Note: the PDK is modified. The flow below ran on IHP SG13G2 with a modified .lib file, in which the cells' delays, pin capacitances and power were randomly rescaled. The results are therefore not those of the original IHP SG13G2. The other PDK files (.lef, .gds, wire RC) are unchanged.

--- src/rtl/ms_alu_sequencer.sv ---
`default_nettype none
// ============================================================================
//  Module   : ms_alu_sequencer
//  Summary  : Control sequencer for the multi-step ALU. Accepts one 10-bit
//             instruction per Run handshake, drives OP/ALUControl/Ain/Gin/
//             Gout and owns an 8 x DATA_W register file written from Q.
//  Options  : MSSEQ_ZFLAG_EN adds a Zero flag output, updated on every ALU
//             and MV writeback.
//  Revision : 1.0 - initial release
// ============================================================================
module ms_alu_sequencer #(
  parameter int DATA_W = 10,
  parameter int NREGS  = 8
) (
  input  logic              CLKb,
  input  logic              Reset,
  input  logic              Run,
  input  logic [DATA_W-1:0] Din,
  input  logic [DATA_W-1:0] Q,
  input  logic [2:0]        RdSel,
  output logic [DATA_W-1:0] OP,
  output logic [2:0]        ALUControl,
  output logic              Ain,
  output logic              Gin,
  output logic              Gout,
  output logic              Busy,
  output logic              Done,
`ifdef MSSEQ_ZFLAG_EN
  output logic              Zero,
`endif
  output logic [DATA_W-1:0] RdData
);

  typedef enum logic [2:0] {
    S_IDLE = 3'd0,
    S_T1   = 3'd1,
    S_T2   = 3'd2,
    S_T3   = 3'd3,
    S_MOVE = 3'd4,
    S_IMM  = 3'd5,
    S_DONE = 3'd6
  } state_t;

  localparam logic [2:0] c_OPC_MV  = 3'b110;
  localparam logic [2:0] c_OPC_MVI = 3'b111;

  state_t            r_state;
  state_t            w_next;

  // Instruction register, kept as decoded fields (IR[0] carries no meaning)
  logic [2:0]        r_opc;
  logic [2:0]        r_rx;
  logic [2:0]        r_ry;
  logic [2:0]        r_aluctl;
  logic [DATA_W-1:0] r_regs [NREGS];

  logic              w_we;
  logic [DATA_W-1:0] w_wdata;
  logic [DATA_W-1:0] w_rx_val;
  logic [DATA_W-1:0] w_ry_val;

  assign w_rx_val   = r_regs[r_rx];
  assign w_ry_val   = r_regs[r_ry];
  assign RdData     = r_regs[RdSel];
  assign ALUControl = r_aluctl;

  // State register
  always_ff @(posedge CLKb) begin
    if (Reset) begin
      r_state <= S_IDLE;
    end else begin
      r_state <= w_next;
    end
  end

  // Next-state decode and Moore strobes derived from the current state
  always_comb begin
    w_next  = r_state;
    Ain     = 1'b0;
    Gin     = 1'b0;
    Gout    = 1'b0;
    Done    = 1'b0;
    Busy    = 1'b1;
    OP      = '0;
    w_we    = 1'b0;
    w_wdata = '0;
    case (r_state)
      S_IDLE: begin
        Busy = 1'b0;
        if (Run) begin
          if (Din[9:7] == c_OPC_MV) begin
            w_next = S_MOVE;
          end else if (Din[9:7] == c_OPC_MVI) begin
            w_next = S_IMM;
          end else begin
            w_next = S_T1;
          end
        end
      end
      S_T1: begin
        Ain    = 1'b1;
        OP     = w_rx_val;
        w_next = S_T2;
      end
      S_T2: begin
        Gin    = 1'b1;
        OP     = w_ry_val;
        w_next = S_T3;
      end
      S_T3: begin
        Gout    = 1'b1;
        w_we    = 1'b1;
        w_wdata = Q;
        w_next  = S_DONE;
      end
      S_MOVE: begin
        w_we    = 1'b1;
        w_wdata = w_ry_val;
        w_next  = S_DONE;
      end
      S_IMM: begin
        w_we    = 1'b1;
        w_wdata = Din;
        w_next  = S_DONE;
      end
      S_DONE: begin
        Done   = 1'b1;
        w_next = S_IDLE;
      end
      default: begin
        w_next = S_IDLE;
      end
    endcase
  end

  // Instruction latch, ALU function register and register-file writeback.
  // ALUControl is loaded on the T1->T2 edge so it is valid throughout T2
  // and simply holds afterwards.
  always_ff @(posedge CLKb) begin
    if (Reset) begin
      r_opc    <= '0;
      r_rx     <= '0;
      r_ry     <= '0;
      r_aluctl <= '0;
      for (int i = 0; i < NREGS; i++) begin
        r_regs[i] <= '0;
      end
    end else begin
      if (r_state == S_IDLE && Run) begin
        r_opc <= Din[9:7];
        r_rx  <= Din[6:4];
        r_ry  <= Din[3:1];
      end
      if (r_state == S_T1) begin
        r_aluctl <= r_opc;
      end
      if (w_we) begin
        r_regs[r_rx] <= w_wdata;
      end
    end
  end

`ifdef MSSEQ_ZFLAG_EN
  logic r_zero;
  assign Zero = r_zero;

  // Zero tracks ALU and MV writebacks only; MVI leaves it untouched
  always_ff @(posedge CLKb) begin
    if (Reset) begin
      r_zero <= 1'b0;
    end else if (r_state == S_T3 || r_state == S_MOVE) begin
      r_zero <= (w_wdata == '0);
    end
  end
`endif

endmodule
`default_nettype wire
--- config.mk ---
export PLATFORM = ihp-sg13g2
export DESIGN_NAME = ms_alu_sequencer
export DESIGN_NICKNAME = d
export VERILOG_FILES = /design/src/rtl/ms_alu_sequencer.sv
export SDC_FILE = /design/constraint.sdc
export NUM_CORES = 1
export LEC_CHECK = 0
export BUFFER_PORTS_ARGS = -buffer_cell sg13g2_buf_2
export CORE_ASPECT_RATIO = 1.2
export CORE_MARGIN = 20
export CORE_UTILIZATION = 61
export DETAILED_ROUTE_END_ITERATION = 10
export LIB_FILES = /design/modified/sg13g2_stdcell_typ_1p20V_25C.lib
export PLACE_DENSITY = 0.87
export RECOVER_POWER = 100
export SLEW_MARGIN = 20
export SYNTH_ARGS = -nofsm -noshare
export SYNTH_HDL_FRONTEND = slang
export SYNTH_SLANG_ARGS = --single-unit
--- constraint.sdc ---
create_clock -name CLKb -period 2 [get_ports CLKb]
set_clock_uncertainty 0.1 [all_clocks]
set_input_delay 0.4 -clock CLKb [delete_from_list [all_inputs] [get_ports CLKb]]
set_output_delay 0.4 -clock CLKb [all_outputs]
set_load 0.005 [all_outputs]
--- ihp-sg13g2_excerpts/config.mk ---
# From ihp-sg13g2/config.mk (excerpt)
# A value set with ?= is a default, which the design's own settings replace.
export DONT_USE_CELLS += \
sg13g2_lgcp_1 \
sg13g2_sighold \
sg13g2_slgcp_1 \
sg13g2_dfrbp_2
export IO_PLACER_V ?= Metal2
export IO_PLACER_H ?= Metal3
export CORE_MARGIN ?= 17.5
export PLACE_DENSITY ?= 0.65
export MIN_ROUTING_LAYER    ?= Metal2
export MAX_ROUTING_LAYER    ?= Metal5
--- ihp-sg13g2_excerpts/tech.lef ---
# From ihp-sg13g2/lef/sg13g2_tech.lef (excerpt)
LAYER Metal2
  TYPE ROUTING ;
  DIRECTION VERTICAL ;
  PITCH 0.48 ;
  WIDTH 0.20 ;
END Metal2
LAYER Metal3
  TYPE ROUTING ;
  DIRECTION HORIZONTAL ;
  PITCH 0.42 ;
  WIDTH 0.20 ;
END Metal3
LAYER Metal4
  TYPE ROUTING ;
  DIRECTION VERTICAL ;
  PITCH 0.48 ;
  WIDTH 0.20 ;
END Metal4
LAYER Metal5
  TYPE ROUTING ;
  DIRECTION HORIZONTAL ;
  PITCH 0.42 ;
  WIDTH 0.20 ;
END Metal5
# From ihp-sg13g2/lef/sg13g2_stdcell.lef (excerpt)
SITE CoreSite
  CLASS CORE ;
  SIZE 0.48 BY 3.78 ;
END CoreSite
--- ihp-sg13g2_excerpts/setRC.tcl ---
# From ihp-sg13g2/setRC.tcl (excerpt)
# Resistance in kohm and capacitance in pF, per um of wire. Final timing uses extracted values instead.
set_layer_rc -layer Metal2 -resistance 2.53519E-03 -capacitance 1.69121E-04
set_layer_rc -layer Metal3 -resistance 1.54329E-03 -capacitance 1.82832E-04
set_layer_rc -layer Metal4 -resistance 6.31424E-04 -capacitance 1.66454E-04
set_layer_rc -layer Metal5 -resistance 6.84051E-04 -capacitance 8.57431E-05
set_wire_rc -signal -resistance 2.07259E-03 -capacitance 1.73072E-04
set_wire_rc -clock -resistance 2.48603E-03 -capacitance 1.44812E-04
--- ihp-sg13g2_excerpts/modified/cells.lib ---
/* modified .lib (not the original values) */
/* An excerpt, not the whole library; the values are the modified ones that the flow read. Cells:
   for some kinds of gate, the type with the most instances after synthesis of run 1. It also covers
   part of the worst setup path after synthesis of run 1. Some of that path's arcs have their delay
   table, with only the index points near the path's slews and loads. Where several tables fit an
   arc's edges, the slowest sets its delay; tables that set no delay on this path are left out. The
   other tables are samples, cut to their first index points. Everything else is left out. */
/* /design/modified/sg13g2_stdcell_typ_1p20V_25C.lib (modified) */
library (sg13g2_stdcell_typ_1p20V_25C) {
  delay_model : table_lookup;
  capacitive_load_unit (1,pf);
  leakage_power_unit : "1pW";
  time_unit : "1ns";
  voltage_unit : "1V";
  input_threshold_pct_fall : 50;
  input_threshold_pct_rise : 50;
  nom_voltage : 1.2;
  output_threshold_pct_fall : 50;
  output_threshold_pct_rise : 50;
  slew_lower_threshold_pct_fall : 20;
  slew_lower_threshold_pct_rise : 20;
  slew_upper_threshold_pct_fall : 80;
  slew_upper_threshold_pct_rise : 80;
  power_lut_template (POWER_7x7ds1) {
    variable_1 : input_transition_time;
    variable_2 : total_output_net_capacitance;
  }
  lu_table_template (TIMING_DELAY_7x7ds1) {
    variable_1 : input_net_transition;
    variable_2 : total_output_net_capacitance;
  }
  power_lut_template (passive_POWER_7x1ds1) {
    variable_1 : input_transition_time;
  }
  cell (sg13g2_a21oi_1) {
    area : 9.072;
    cell_leakage_power : 95.0159;
    pin (Y) {
      direction : "output";
      function : "!((A1*A2)+B1)";
      timing () {
        related_pin : "A1";
        timing_sense : negative_unate;
        timing_type : combinational;
        cell_rise (TIMING_DELAY_7x7ds1) {
          index_1 ("0.0186, 0.0966, 0.174");
          index_2 ("0.001, 0.0234, 0.039");
          values ( \
            "0.0403428, 0.153685, 0.231113", \
            "0.0624771, 0.181599, 0.259392", \
            "0.0745935, 0.205069, 0.283852" \
          );
        }
      }
    }
    pin (A1) {
      direction : "input";
      capacitance : 0.00337559;
    }
    pin (A2) {
      direction : "input";
      capacitance : 0.00341543;
    }
    pin (B1) {
      direction : "input";
      capacitance : 0.00322368;
    }
  }
  cell (sg13g2_and3_1) {
    area : 12.7008;
    cell_leakage_power : 177.461;
    pin (X) {
      direction : "output";
      function : "(A*B*C)";
      timing () {
        related_pin : "A";
        timing_sense : positive_unate;
        timing_type : combinational;
        cell_rise (TIMING_DELAY_7x7ds1) {
          index_1 ("0.0186, 0.0966");
          index_2 ("0.001, 0.0234, 0.039");
          values ( \
            "0.0899004, 0.165508, 0.209471", \
            "0.1217, 0.197818, 0.242069" \
          );
        }
      }
    }
    pin (A) {
      direction : "input";
      capacitance : 0.00207929;
    }
    pin (B) {
      direction : "input";
      capacitance : 0.00206182;
    }
    pin (C) {
      direction : "input";
      capacitance : 0.00206843;
    }
  }
  cell (sg13g2_buf_1) {
    area : 7.2576;
    cell_leakage_power : 124.658;
    pin (X) {
      direction : "output";
      function : "A";
      timing () {
        related_pin : "A";
        timing_sense : positive_unate;
        timing_type : combinational;
        cell_rise (TIMING_DELAY_7x7ds1) {
          index_1 ("0.0186, 0.0966");
          index_2 ("0.001, 0.0234");
          values ( \
            "0.0730603, 0.169513", \
            "0.121972, 0.219365" \
          );
        }
      }
    }
    pin (A) {
      direction : "input";
      capacitance : 0.00224076;
    }
  }
  cell (sg13g2_buf_2) {
    area : 9.072;
    pin (X) {
      direction : "output";
      function : "A";
      timing () {
        related_pin : "A";
        timing_sense : positive_unate;
        timing_type : combinational;
        cell_rise (TIMING_DELAY_7x7ds1) {
          index_1 ("0.0186, 0.0966");
          index_2 ("0.001, 0.0468, 0.078");
          values ( \
            "0.0824204, 0.185517, 0.249851", \
            "0.137457, 0.242143, 0.306407" \
          );
        }
      }
    }
    pin (A) {
      direction : "input";
      capacitance : 0.00259307;
    }
  }
  cell (sg13g2_dfrbpq_1) {
    area : 48.9888;
    cell_leakage_power : 449.254;
    pin (Q) {
      direction : "output";
      function : "IQ";
      timing () {
        related_pin : "CLK";
        timing_sense : non_unate;
        timing_type : rising_edge;
        cell_rise (TIMING_DELAY_7x7ds1) {
          index_1 ("0.0186, 0.0966, 0.174");
          index_2 ("0.001, 0.0234");
          values ( \
            "0.189138, 0.268083", \
            "0.234598, 0.314239", \
            "0.265658, 0.345152" \
          );
        }
      }
    }
    pin (CLK) {
      direction : "input";
      capacitance : 0.00299125;
      internal_power () {
        rise_power (passive_POWER_7x1ds1) {
          index_1 ("0.0186, 0.0966");
          values ( \
            "0.01889, 0.0182295" \
          );
        }
      }
    }
    pin (D) {
      direction : "input";
      capacitance : 0.00153319;
    }
    pin (RESET_B) {
      direction : "input";
      capacitance : 0.00549359;
    }
    ff (IQ,IQN) {
      clear : "RESET_B'";
      clocked_on : "CLK";
      next_state : "D";
    }
  }
  cell (sg13g2_inv_1) {
    area : 5.4432;
    cell_leakage_power : 48.5125;
    pin (Y) {
      direction : "output";
      function : "!(A)";
      timing () {
        related_pin : "A";
        timing_sense : negative_unate;
        timing_type : combinational;
        cell_rise (TIMING_DELAY_7x7ds1) {
          index_1 ("0.0186, 0.0966, 0.174");
          index_2 ("0.001, 0.0234");
          values ( \
            "0.0261172, 0.107819", \
            "0.0505884, 0.161771", \
            "0.0628133, 0.204508" \
          );
        }
      }
    }
    pin (A) {
      direction : "input";
      capacitance : 0.00223661;
    }
  }
  cell (sg13g2_mux2_1) {
    area : 18.144;
    pin (X) {
      direction : "output";
      function : "(!S*A0)+(S*A1)";
      timing () {
        related_pin : "A1";
        timing_sense : positive_unate;
        timing_type : combinational;
        cell_fall (TIMING_DELAY_7x7ds1) {
          index_1 ("0.0186, 0.0966");
          index_2 ("0.001, 0.0234, 0.039");
          values ( \
            "0.15034, 0.26624, 0.324392", \
            "0.199446, 0.316877, 0.375331" \
          );
        }
      }
    }
    pin (A0) {
      direction : "input";
      capacitance : 0.00208541;
    }
    pin (A1) {
      direction : "input";
      capacitance : 0.00216346;
    }
    pin (S) {
      direction : "input";
      capacitance : 0.00378773;
    }
  }
  cell (sg13g2_mux4_1) {
    area : 38.1024;
    cell_leakage_power : 399.879;
    pin (X) {
      direction : "output";
      function : "(A0*(!S0*!S1))+(A1*(S0*!S1))+(A2*(!S0*S1))+(A3*(S0*S1))";
      timing () {
        related_pin : "S0";
        timing_sense : negative_unate;
        timing_type : combinational;
        when : "(A2 * !A3 * S1)";
        cell_fall (TIMING_DELAY_7x7ds1) {
          index_1 ("0.174, 0.3294, 0.6408");
          index_2 ("0.001, 0.0234, 0.039");
          values ( \
            "0.402512, 0.52762, 0.589459", \
            "0.460114, 0.584927, 0.646514", \
            "0.546172, 0.6714, 0.732783" \
          );
        }
      }
      internal_power () {
        related_pin : "S1";
        rise_power (POWER_7x7ds1) {
          index_1 ("0.0186, 0.0966");
          index_2 ("0.001, 0.0234, 0.039");
          values ( \
            "0.0119727, 0.0124544, 0.012528", \
            "0.0124451, 0.0130286, 0.0130669" \
          );
        }
      }
    }
    pin (A0) {
      direction : "input";
      capacitance : 0.0020868;
    }
    pin (A1) {
      direction : "input";
      capacitance : 0.00206981;
    }
    pin (A2) {
      direction : "input";
      capacitance : 0.00208579;
    }
    pin (A3) {
      direction : "input";
      capacitance : 0.00213211;
    }
    pin (S0) {
      direction : "input";
      capacitance : 0.00618659;
    }
    pin (S1) {
      direction : "input";
      capacitance : 0.00376354;
    }
  }
  cell (sg13g2_nand2_1) {
    area : 7.2576;
    cell_leakage_power : 89.3702;
    pin (Y) {
      direction : "output";
      function : "!(A*B)";
      timing () {
        related_pin : "A";
        timing_sense : negative_unate;
        timing_type : combinational;
        cell_rise (TIMING_DELAY_7x7ds1) {
          index_1 ("0.0186, 0.0966");
          index_2 ("0.001, 0.0234");
          values ( \
            "0.0220365, 0.0842545", \
            "0.0423944, 0.125628" \
          );
        }
      }
    }
    pin (A) {
      direction : "input";
      capacitance : 0.00323224;
    }
    pin (B) {
      direction : "input";
      capacitance : 0.00333549;
    }
  }
  cell (sg13g2_nor2b_1) {
    area : 9.072;
    cell_leakage_power : 134.166;
    pin (Y) {
      direction : "output";
      function : "!(A+!B_N)";
      timing () {
        related_pin : "A";
        timing_sense : negative_unate;
        timing_type : combinational;
        cell_rise (TIMING_DELAY_7x7ds1) {
          index_1 ("0.0186, 0.0966, 0.174");
          index_2 ("0.001, 0.0234, 0.039");
          values ( \
            "0.0522766, 0.24877, 0.382219", \
            "0.0862161, 0.300973, 0.434592", \
            "0.104512, 0.350467, 0.486193" \
          );
        }
      }
    }
    pin (A) {
      direction : "input";
      capacitance : 0.00333277;
    }
    pin (B_N) {
      direction : "input";
      capacitance : 0.00258316;
    }
  }
  cell (sg13g2_o21ai_1) {
    area : 9.072;
    cell_leakage_power : 106.378;
    pin (Y) {
      direction : "output";
      function : "!((A1+A2)*B1)";
      timing () {
        related_pin : "A1";
        timing_sense : negative_unate;
        timing_type : combinational;
        cell_rise (TIMING_DELAY_7x7ds1) {
          index_1 ("0.0186, 0.0966, 0.174");
          index_2 ("0.001, 0.0234, 0.039");
          values ( \
            "0.0715204, 0.239281, 0.354153", \
            "0.102023, 0.273954, 0.389129", \
            "0.121856, 0.303629, 0.419225" \
          );
        }
      }
      internal_power () {
        related_pin : "B1";
        rise_power (POWER_7x7ds1) {
          index_1 ("0.0186, 0.0966");
          index_2 ("0.001, 0.0234");
          values ( \
            "0.00179519, 0.00233957", \
            "0.00163261, 0.00208938" \
          );
        }
      }
    }
    pin (A1) {
      direction : "input";
      capacitance : 0.00313554;
    }
    pin (A2) {
      direction : "input";
      capacitance : 0.00310676;
    }
    pin (B1) {
      direction : "input";
      capacitance : 0.00298496;
    }
  }
  cell (sg13g2_or2_1) {
    area : 9.072;
    cell_leakage_power : 113.746;
    pin (X) {
      direction : "output";
      function : "(A+B)";
      timing () {
        related_pin : "A";
        timing_sense : positive_unate;
        timing_type : combinational;
        cell_rise (TIMING_DELAY_7x7ds1) {
          index_1 ("0.0186, 0.0966, 0.174");
          index_2 ("0.001, 0.0234, 0.039");
          values ( \
            "0.071022, 0.15415, 0.208875", \
            "0.117848, 0.201635, 0.256428", \
            "0.148046, 0.232929, 0.287669" \
          );
        }
      }
    }
    pin (A) {
      direction : "input";
      capacitance : 0.00190094;
    }
    pin (B) {
      direction : "input";
      capacitance : 0.00176878;
    }
  }
  cell (sg13g2_tiehi) {
    area : 7.2576;
    cell_leakage_power : 59.2274;
    pin (L_HI) {
      direction : "output";
      function : "1";
    }
  }
}
(results with the modified .lib)
# Word level (Yosys, flattened, before mapping)

Memories as Yosys holds them, arrays and structs flattened. A register that Yosys moved wholly into a read port is not among the register bits.
Index checks and enable logic that the tools add are counted.

Memories kept: 1
Word-level logic and storage cells: 43
Register bits: 15
Memory bits (writable): 80
Input bits: 26

Memory list:

| memory | depth | bits a word | rd ports | clocked after memory_dff | wr ports | RTL line | source |
|---|---|---|---|---|---|---|---|
| r_regs | 8     | 10          | 3        | 2                        | 8        | 55       | `logic [DATA_W-1:0] r_regs [NREGS];` |

Reductions and logical operators: 4
Muxes and demuxes: 24
Eq/ne operators: 9

Operators by type and width:

| kind               | count |
|---|---|
| $pmux 10 s3        | 1 |
| $mux 3             | 8 |
| $pmux 10 s2        | 1 |
| $eq 3x3->1 const B | 5 |
| $mux 1             | 12 |
| $pmux 3 s4         | 1 |
| $mux 10            | 1 |
| $reduce_or 10->1   | 1 |
| $eq 3x2->1 const B | 2 |
| $eq 3x1->1 const B | 1 |
| $logic_not 3->1    | 1 |
| $reduce_or 3->1    | 1 |
| $ne 2x2->1 const B | 1 |
| $logic_and 1x1->1  | 1 |

# Depth between registers and ports, before layout

Gate-level depths: netlist of run 1.

Depth in word-level cells: 8
Depth in mapped cells: 8

# Least setup slack after synthesis of run 1

No wires, ideal clock.

Kind: input -> output
Start point: input port RdSel[2]
End point: output port RdData[0]
Slack: 0.131 ns
Stages: 4
Buffers on the path: 2
Required time: 1.500 ns
Arrival time: 1.369 ns
Path through: buf_1 buf_2 mux4_1 mux2_1

Longest elaborated chain between the ends: 1

RTL lines:

| what            | RTL line | source |
|---|---|---|
| start, declared | 20       | `input logic [2:0] RdSel,` |
| $mem_v2 8x10    | --       |  |
| end, declared   | 31       | `output logic [DATA_W-1:0] RdData` |

No other way between the ends.

# The excerpt's cells in the synthesized netlist of run 1

Cells by type:

| cell type                     | count | total area (µm²) |
|---|---|---|
| o21ai_1                       | 182   | 1651.1 |
| dfrbpq_1                      | 101   | 4947.9 |
| nor2b_1                       | 88    | 798.3 |
| mux4_1                        | 50    | 1905.1 |
| nand2_1                       | 46    | 333.8 |
| buf_1                         | 34    | 246.8 |
| buf_2                         | 23    | 208.7 |
| mux2_1                        | 20    | 362.9 |
| inv_1                         | 17    | 92.5 |
| a21oi_1                       | 13    | 117.9 |
| or2_1                         | 8     | 72.6 |
| and3_1                        | 1     | 12.7 |
| tiehi                         | 1     | 7.3 |
| types not in the excerpt (15) | 135   | 1659.8 |
| all cells                     | 719   | 12417.3 |

# Slew, load and delay along the worst setup path after synthesis of run 1

No wires, ideal clock.

Kind: input -> output
Input arrival: 0.4000 ns

Arcs:

| cell type | timing arc | edge in and out | input transition (ns) | fanout | load (pF) | arc delay (ns) | arrival at the output (ns) |
|---|---|---|---|---|---|---|---|
| buf_1     | A -> X     | rise -> rise    | 0.0000                | 2      | 0.0053    | 0.0798         | 0.4798 |
| buf_2     | A -> X     | rise -> rise    | 0.0457                | 10     | 0.0737    | 0.2607         | 0.7405 |
| mux4_1    | S0 -> X    | rise -> fall    | 0.2331                | 1      | 0.0021    | 0.4307         | 1.1712 |
| mux2_1    | A1 -> X    | fall -> fall    | 0.0609                | 1      | 0.0050    | 0.1978         | 1.3690 |

Arrival time: 1.3690 ns
Required time: 1.5000 ns
Slack: 0.1310 ns

(results with the modified .lib)
==> results of run 1 <==
## report_power, final
group,switching [uW],internal [uW]
Combinational,460,532
Clock,685,1460
Sequential,50.2,4750
Total,1190,6740
## stage by stage
step | area (um^2) | utilization (%) | setup TNS (ns) | std cells | hold WS [ns]
2_1_floorplan | 13140 | - | 0 | 819 | 0.2121
3_3_place_gp | 13730 | 69.79 | 0 | 902 | 0.2263
3_5_place_dp | 13730 | 69.82 | -0.2391 | 903 | 0.2302
4_1_cts | 14800 | 75.26 | -3.467 | 941 | 0.03660
5_1_grt | 14970 | 76.11 | -7.676 | 950 | 0.04429
6_report | 14970 | 76.11 | -4.750 | 950 | 0.06646
## critical path, cell delays in order, from the launching register on
cell	delay [ns]
dfrbpq_2	0.34
buf_8	0.20
mux4_1	0.39
mux2_1	0.25
inv_2	0.08
o21ai_1	0.10
buf_2	0.17
## timing repair
item / CTS / global route
endpoints found under the hold margin: 0 / 0
gates resized for setup: 25 / 26
endpoints found under the setup margin: 23 / 74
pin swaps: 0 / 22
setup buffers: 10 / 13
## sequential cells by signal, summed over array words and instances, names as in the netlist, named ones only
signal      count
r_regs         80
ALUControl      3
r_ry            3
r_state         3
r_opc           3
r_rx            3
## placed cells by master (no fill, tap or decap), drive strengths merged
master / Yosys / final
nand3b: 13 / 13
a21oi: 13 / 13
and2: 1 / 1
and3: 1 / 1
tiehi: 1 / 101
mux2: 20 / 20
inv: 18 / 18
nand2b: 38 / 38
or2: 8 / 8
a21o: 1 / 1
o21ai: 182 / 182
a22oi: 11 / 11
nand3: 24 / 24
nor2b: 88 / 88
nor3: 3 / 3
nor2: 9 / 9
nand4: 7 / 7
dfrbpq: 101 / 101
buf: 83 / 214
nand2: 47 / 47
mux4: 50 / 50
## cells by family after synthesis
family          Yosys count  share of synthesized area [%]
other cells               1                        0.05845
mux                      70                          18.26
compound gates          207                          15.31
simple gates            239                          17.24
flops                   101                          39.85
buf+inv                 101                          9.279
## cell type report
class                   count  area [um^2]  area share, %
inverters                  18        105.2         0.7030
multi-input cells         516         6314          42.18
clock buffers              28        849.1          5.673
repair buffers            186         1972          13.18
tie cells                 101        733.0          4.897
flip-flops and latches    101         4995          33.37
## routing by layer
metal | GRT usage [%] | vias to the layer above
Metal1 | - | 3032
Metal5 | 0 | -
Metal3 | 19.48 | 1103
Metal2 | 36.93 | 3523
Metal4 | 5.276 | 75
## worst max-delay path by stage
stage	to	slack, ns	cells after the start
floorplan	RdData[0]	0.13	4
global placement	RdData[7]	0.007	5
detailed placement	RdData[6]	-0.07	5
CTS	OP[0]	-0.38	6
global route	OP[5]	-0.52	7
finish	OP[1]	-0.49	6
==> results.cfg, run 1 <==
[pwr]
power_density_nw_per_um2 = 530.1
p_total_uw = 7935
power_leakage_uw = 0.4362
ir_drop_v = 0.02878

[clock_network]
cts_buffers = 17
clockRootBuffer = buf_8
clk_latency_ns = 0.48
hold_buffers = 0
cts.sinks = 101
clk_pin_slew_ns = 0.05
ctsHtreeMaxLevel = 4
clock_path_buffers = 2
cts_tree = built

[synthesis]
synthCells = 719
netlist_area_um2 = 12420
yosys-top-cells-count = o21ai_1, dfrbpq_1, nor2b_1, mux4_1, nand2_1
synthFlopType = dfrbpq_1
seq_area_frac_synth_pct = 39.85
ys_ff_latch = 101
ys_warn_count = 1
syn_area_per_cell_um2 = 17.27
synth_most_common_cell = o21ai_1
synth_area_leaders = dfrbpq_1, mux4_1, o21ai_1
synth_top_area_share_pct = 39.85
synthDistinctLibCells = 28
yosysTopAreaCell = dfrbpq_1

[placed_design]
port_buffers = 53
gp_congestion = 0.5055
dp_hpwl_um = 22670
post-place-ws_ns = -0.07121

[floorplanning]
rows = 40
core_area_um2 = 19670
die_w_um = 170.2
die_y_um = 196.3
start_util_pct = 63.14
tapCellCount = 0
die-area_um2 = 33420
boundaryPins = 54

[finish]
syn2layout_area_growth_pct = 20.54
drive_above_1_share_pct = 16.11
antenna_cells = 0
nNetsFinal = 967
fillers = 655

[critical_path]
cp-start-kind = register
r2r_slack_ns = -0.06
cp_max_fo = 5
endpoint_kind = output pin
worstPathArrival_ns = 1.99
ff2ff_path_depth = 7
reg2reg_to = r_regs[6][1]
critical_path_class = register to output pin
required_ns = 1.50

[sta]
worstMarginPinSlew_ns = 0.5203
hold_viol = 0
fin_ws_ns = -0.4901
rsz0062_at_grt = yes
slew_headroom_pct = 79.25
setup_viol_count_final = 31
final_max_slew_viol_count = 0
layout_worst_path_cycle_share_pct = 124.5
period_needed_ns = 2.490
clock.fmax_mhz = 401.6
drv_fanout = 1

[route]
routed_wl_um = 40370
wl_per_cell_um = 42.50
num_vias = 7733
drt_iter0_markers = 1443
route.detailed.drc = 0
dr_wl_metal3_um = 14900
dr.pass1.iters = 5
wl_metal2_um = 15520
viasPerCell = 8.140
routed.top_layer = Metal5
route.antenna.remaining_nets = 0
route.metal4.wl_um = 9500

[hold_path]
whs_path_depth = 3
hold_class = primary input to register
hold_start = Din[4]

[outcome]
violations = fanout limit, setup timing
outcome = complete, but fails checks

[global_routing]
overflow = 0
grt.total_usage_pct = 14.79
grt_pass1_vias = 6968
grt_pass1_wl_um = 54250
antenna_found_initial = 0
grt_start_max_net_pins = 17

[flow_run]
maxCapViolations = 0
Note: power is estimated with default switching activity, not from simulation.
==> inputs of run 2 (changes only) <==
CORE_MARGIN = 24   (was 20)
SKIP_CTS_REPAIR_TIMING = 1   (was unset)
(results with the modified .lib)
==> run 2 against run 1 <==
Compared with the run above:
- the run still ends with fanout limit, setup timing unresolved
- sequential power about the same
- die area increased by 9.0%
- global-route usage decreased by 3.1 points
- non-clock buffer count decreased by 3
- cell count decreased by 0.32%
- worst hold slack got worse by 0.0020 ns
- critical path type unchanged
- largest power group unchanged
==> results.cfg, run 2 (synthesized netlist as in run 1, its figures left out) <==
[route]
route.antenna.remaining_nets = 0
num_vias = 7447
route.detailed.drc = 0
dr.pass1.iters = 5
viasPerCell = 7.864
routed_wl_um = 36640
wl_per_cell_um = 38.69
drt_iter0_markers = 1124

[sta]
hold_viol = 0
worstMarginPinSlew_ns = 0.4174
fin_tns_setup_ns = -7.079
fin_ws_ns = -0.4733
rsz0062_at_grt = yes
slew_headroom_pct = 83.35
layout_worst_path_cycle_share_pct = 123.7
setup_viol_count_final = 87
period_needed_ns = 2.473
drv_fanout = 1
clock.fmax_mhz = 404.3
final_max_slew_viol_count = 0

[clock_network]
clock_path_buffers = 2
cts_tree = built
clk_pin_slew_ns = 0.05
cts_buffers = 17
clk_latency_ns = 0.47
clockRootBuffer = buf_8
ctsHtreeMaxLevel = 4
cts.sinks = 101

[pwr]
ir_drop_v = 0.006033
power_leakage_uw = 0.4347
power_density_nw_per_um2 = 529.5

[outcome]
outcome = complete, but fails checks
violations = fanout limit, setup timing

[critical_path]
endpoint_kind = output pin
cp_max_fo = 7
ff2ff_path_depth = 7
worstPathArrival_ns = 1.97
critical_path_class = register to output pin
required_ns = 1.50
cp-start-kind = register

[finish]
nNetsFinal = 964
drive_above_1_share_pct = 17.11
antenna_cells = 0
layout_common_cells = o21ai_1, tiehi, nor2b_1, buf_1, buf_2
final_common_cell = o21ai_1
largest-register = r_regs
syn2layout_area_growth_pct = 20.13
largest_reg_flops = 80

[global_routing]
grt_pass1_wl_um = 47610
overflow = 0
antenna_found_initial = 0
grt_pass1_vias = 6286
grt.total_usage_pct = 11.69
grt_start_max_net_pins = 17

[floorplanning]
die_w_um = 178.2
start_util_pct = 63.14
core_area_um2 = 19670
die_y_um = 204.3
die-area_um2 = 36410
boundaryPins = 54
tapCellCount = 0
rows = 40

[placed_design]
port_buffers = 53
post-place-ws_ns = -0.08149
dp_hpwl_um = 22510
gp_congestion = 0.5446

[hold_path]
hold_class = primary input to register
whs_path_depth = 3

[flow_run]
maxCapViolations = 0
## run 2: cell types whose count changed in the layout (fill, tap and decap cells not counted), sizes merged
cell / change
buf: -3
## run 2: final cells by class
class / count / area, um^2
clock buffers: 28 / 849.1
fillers: 675 / 4750
inverters: 18 / 105.2
multi-input cells: 516 / 6325
flip-flops and latches: 101 / 4997
tie cells: 101 / 733.0
repair buffers: 183 / 1909
## run 2: path summary, 6_finish.rpt
kind	start	end	slack, ns
setup / recovery	register	OP[8]	-0.47
hold reg to reg	r_opc[0]	r_opc[0]	0.25
hold / removal	Din[7]	r_opc[0]	0.06
setup reg to reg	r_state[1]	r_regs[3][7]	-0.10
## run 2: metal layers
| layer | GRT usage, % | up-vias | wire length, um |
|---|---|---|---|
| Metal1 | - | 3022 | - |
| Metal2 | 30.89 | 3495 | 15920 |
| Metal3 | 16.01 | 888 | 14060 |
| Metal4 | 1.599 | 42 | 6354 |
| Metal5 | 0 | - | 300 |
## run 2: stage by stage
step	instances	power [uW]	util [%]	instance area (um^2)	hold WS (ns)
6_report	947	7899	75.85	14920	0.06443
5_1_grt	947	7996	75.85	14920	0.03870
4_1_cts	931	7770	73.73	14500	0.03455
3_5_place_dp	903	5712	69.41	13650	0.2333
3_3_place_gp	903	5690	69.41	13650	0.2200
2_1_floorplan	819	5542	-	13140	0.2121
## run 2: power by group
group          switching, uW  total, uW  internal, uW
logic                    443        979           536
registers               38.9       4790          4750
clock network            674       2130          1460
## run 2: critical path, cell delays in order (launching register included)
cell and delay, ns:
dfrbpq_2 0.33, buf_16 0.19, mux4_1 0.36, mux2_1 0.28, nand2b_1 0.09, o21ai_1 0.09
buf_2 0.15
==> inputs of run 3 (changes only) <==
CORE_MARGIN = unset   (was 24)
CORE_UTILIZATION = 60   (was 61)
CTS_CLUSTER_SIZE = 7   (was unset)
PLACE_DENSITY = 0.86   (was 0.87)
(results with the modified .lib)
==> run 3 against run 2 <==
Compared with the run above:
- the run still ends with fanout limit, setup timing unresolved
- total power fell by 0.76%
- sequential share of layout area decreased by 0.089 points
- register-to-register slack better by 0.13 ns
- fmax grew 3.7%
- sequential power about the same
- critical endpoint is now OP[2]
==> results.cfg, run 3 (synthesized netlist as in run 1, its figures left out) <==
[outcome]
outcome = complete, but fails checks
violations = fanout limit, setup timing

[floorplanning]
die-area_um2 = 32030
die_w_um = 166.3
core_area_um2 = 20310
tapCellCount = 0
start_util_pct = 61.15
boundaryPins = 54
rows = 41
die_y_um = 192.6

[route]
route.detailed.drc = 0
wl_metal2_um = 15370
route.antenna.remaining_nets = 0
wl_per_cell_um = 34.64
viasPerCell = 7.395
dr.pass1.iters = 5
route.metal4.wl_um = 5400
dr_wl_metal3_um = 11840
num_vias = 6996
drt_iter0_markers = 1087
routed_wl_um = 32770

[sta]
fin_ws_ns = -0.3857
drv_fanout = 1
worstMarginPinSlew_ns = 0.5495
clock.fmax_mhz = 419.2
hold_viol = 0
slew_headroom_pct = 78.09
setup_viol_count_final = 11
period_needed_ns = 2.386
layout_worst_path_cycle_share_pct = 119.3
final_max_slew_viol_count = 0
rsz0062_at_grt = yes
hold_slack_ns = 0.07434

[hold_path]
hold_class = primary input to register

[placed_design]
gp_congestion = 0.5245
post_dp_cell_area_um2 = 13780
post-place-ws_ns = -0.1364
dp_hpwl_um = 22280
port_buffers = 53

[critical_path]
required_ns = 1.50
critPathMaxStageDelay_ns = 0.39
cp_max_fo = 8
critical_path_class = register to output pin
worstPathArrival_ns = 1.89
path_cells = buf_16 > mux4_1 > mux2_1 > inv_2 > o21ai_1 > buf_2
endpoint_kind = output pin
slowest_stage = mux4_1
cp-start-kind = register

[clock_network]
cts.sinks = 101
ctsHtreeMaxLevel = 4
clk_pin_slew_ns = 0.05
clock_path_buffers = 2
clk_latency_ns = 0.47
cts_tree = built
clockRootBuffer = buf_8
cts_buffers = 17

[finish]
drive_above_1_share_pct = 14.69
largest_reg_flops = 80
syn2layout_area_growth_pct = 19.89
utilization_pct = 73.30
antenna_cells = 0
nNetsFinal = 963
ff_latch_area_um2 = 4973
final_area_um2 = 14890
multi_input_area_um2 = 6330
layout_common_cells = o21ai_1, tiehi, buf_1
fillers = 756
largest-register = r_regs
final_common_cell = o21ai_1

[global_routing]
antenna_found_initial = 0
grt_pass1_vias = 6318
grt.total_usage_pct = 13.22
grt_start_max_net_pins = 17
grt_pass1_wl_um = 47550
overflow = 0

[pwr]
ir_drop_v = 0.01874
p_total_uw = 7839
power_density_nw_per_um2 = 526.6
power_leakage_uw = 0.4721

[flow_run]
maxCapViolations = 0
## run 3: cell count changes in the layout (fill, tap and decap cells not counted), sizes merged
| cell | previous run | this run |
|---|---|---|
| buf | 211 | 210 |
## run 3: critical path, delay by kind of cell (launching register included)
family	cells	cell delay (ns)
compound gates	1	0.09
buf+inv	3	0.37
flops	1	0.31
mux	2	0.64
## run 3: power by group
part	switching [uW]	total (uW)	internal [uW]
Clock	647	2100	1460
Sequential	45.9	4790	4750
Combinational	414	940	525
## run 3: per-layer routing
metal   track usage, %  vias to the layer above  share of wire, %
Metal5               0                        -              0.47
Metal4           2.254                       33                16
Metal3           16.44                      676                36
Metal2           37.41                     3268                47
Metal1               -                     3019                 -
## run 3: metrics by stage
stage | instances | setup TNS [ns]
finish | 946 | -3.386
global route | 946 | -6.547
CTS | 934 | -6.183
detailed placement | 906 | -1.492
global placement | 904 | -0.1297
floorplan | 819 | 0
## run 3: cell type report
class | instances | area share, %
timing repair buffer | 182 | 12.74
sequential | 101 | 33.41
multi-input combinational | 516 | 42.52
inverter | 18 | 0.7069
clock buffer | 28 | 5.704
tie | 101 | 4.924
## run 3: final timing paths
path | startpoint | end | slack (ns) | cells past startpoint
worst max-delay path | register | OP[2] | -0.39 | 6
worst min-delay path | Din[2] | r_ry[1] | 0.07 | 3
worst max register to register | r_state[1] | r_regs[7][0] | 0.03 | 8
worst min register to register | r_opc[2] | ALUControl[2] | 0.25 | 2
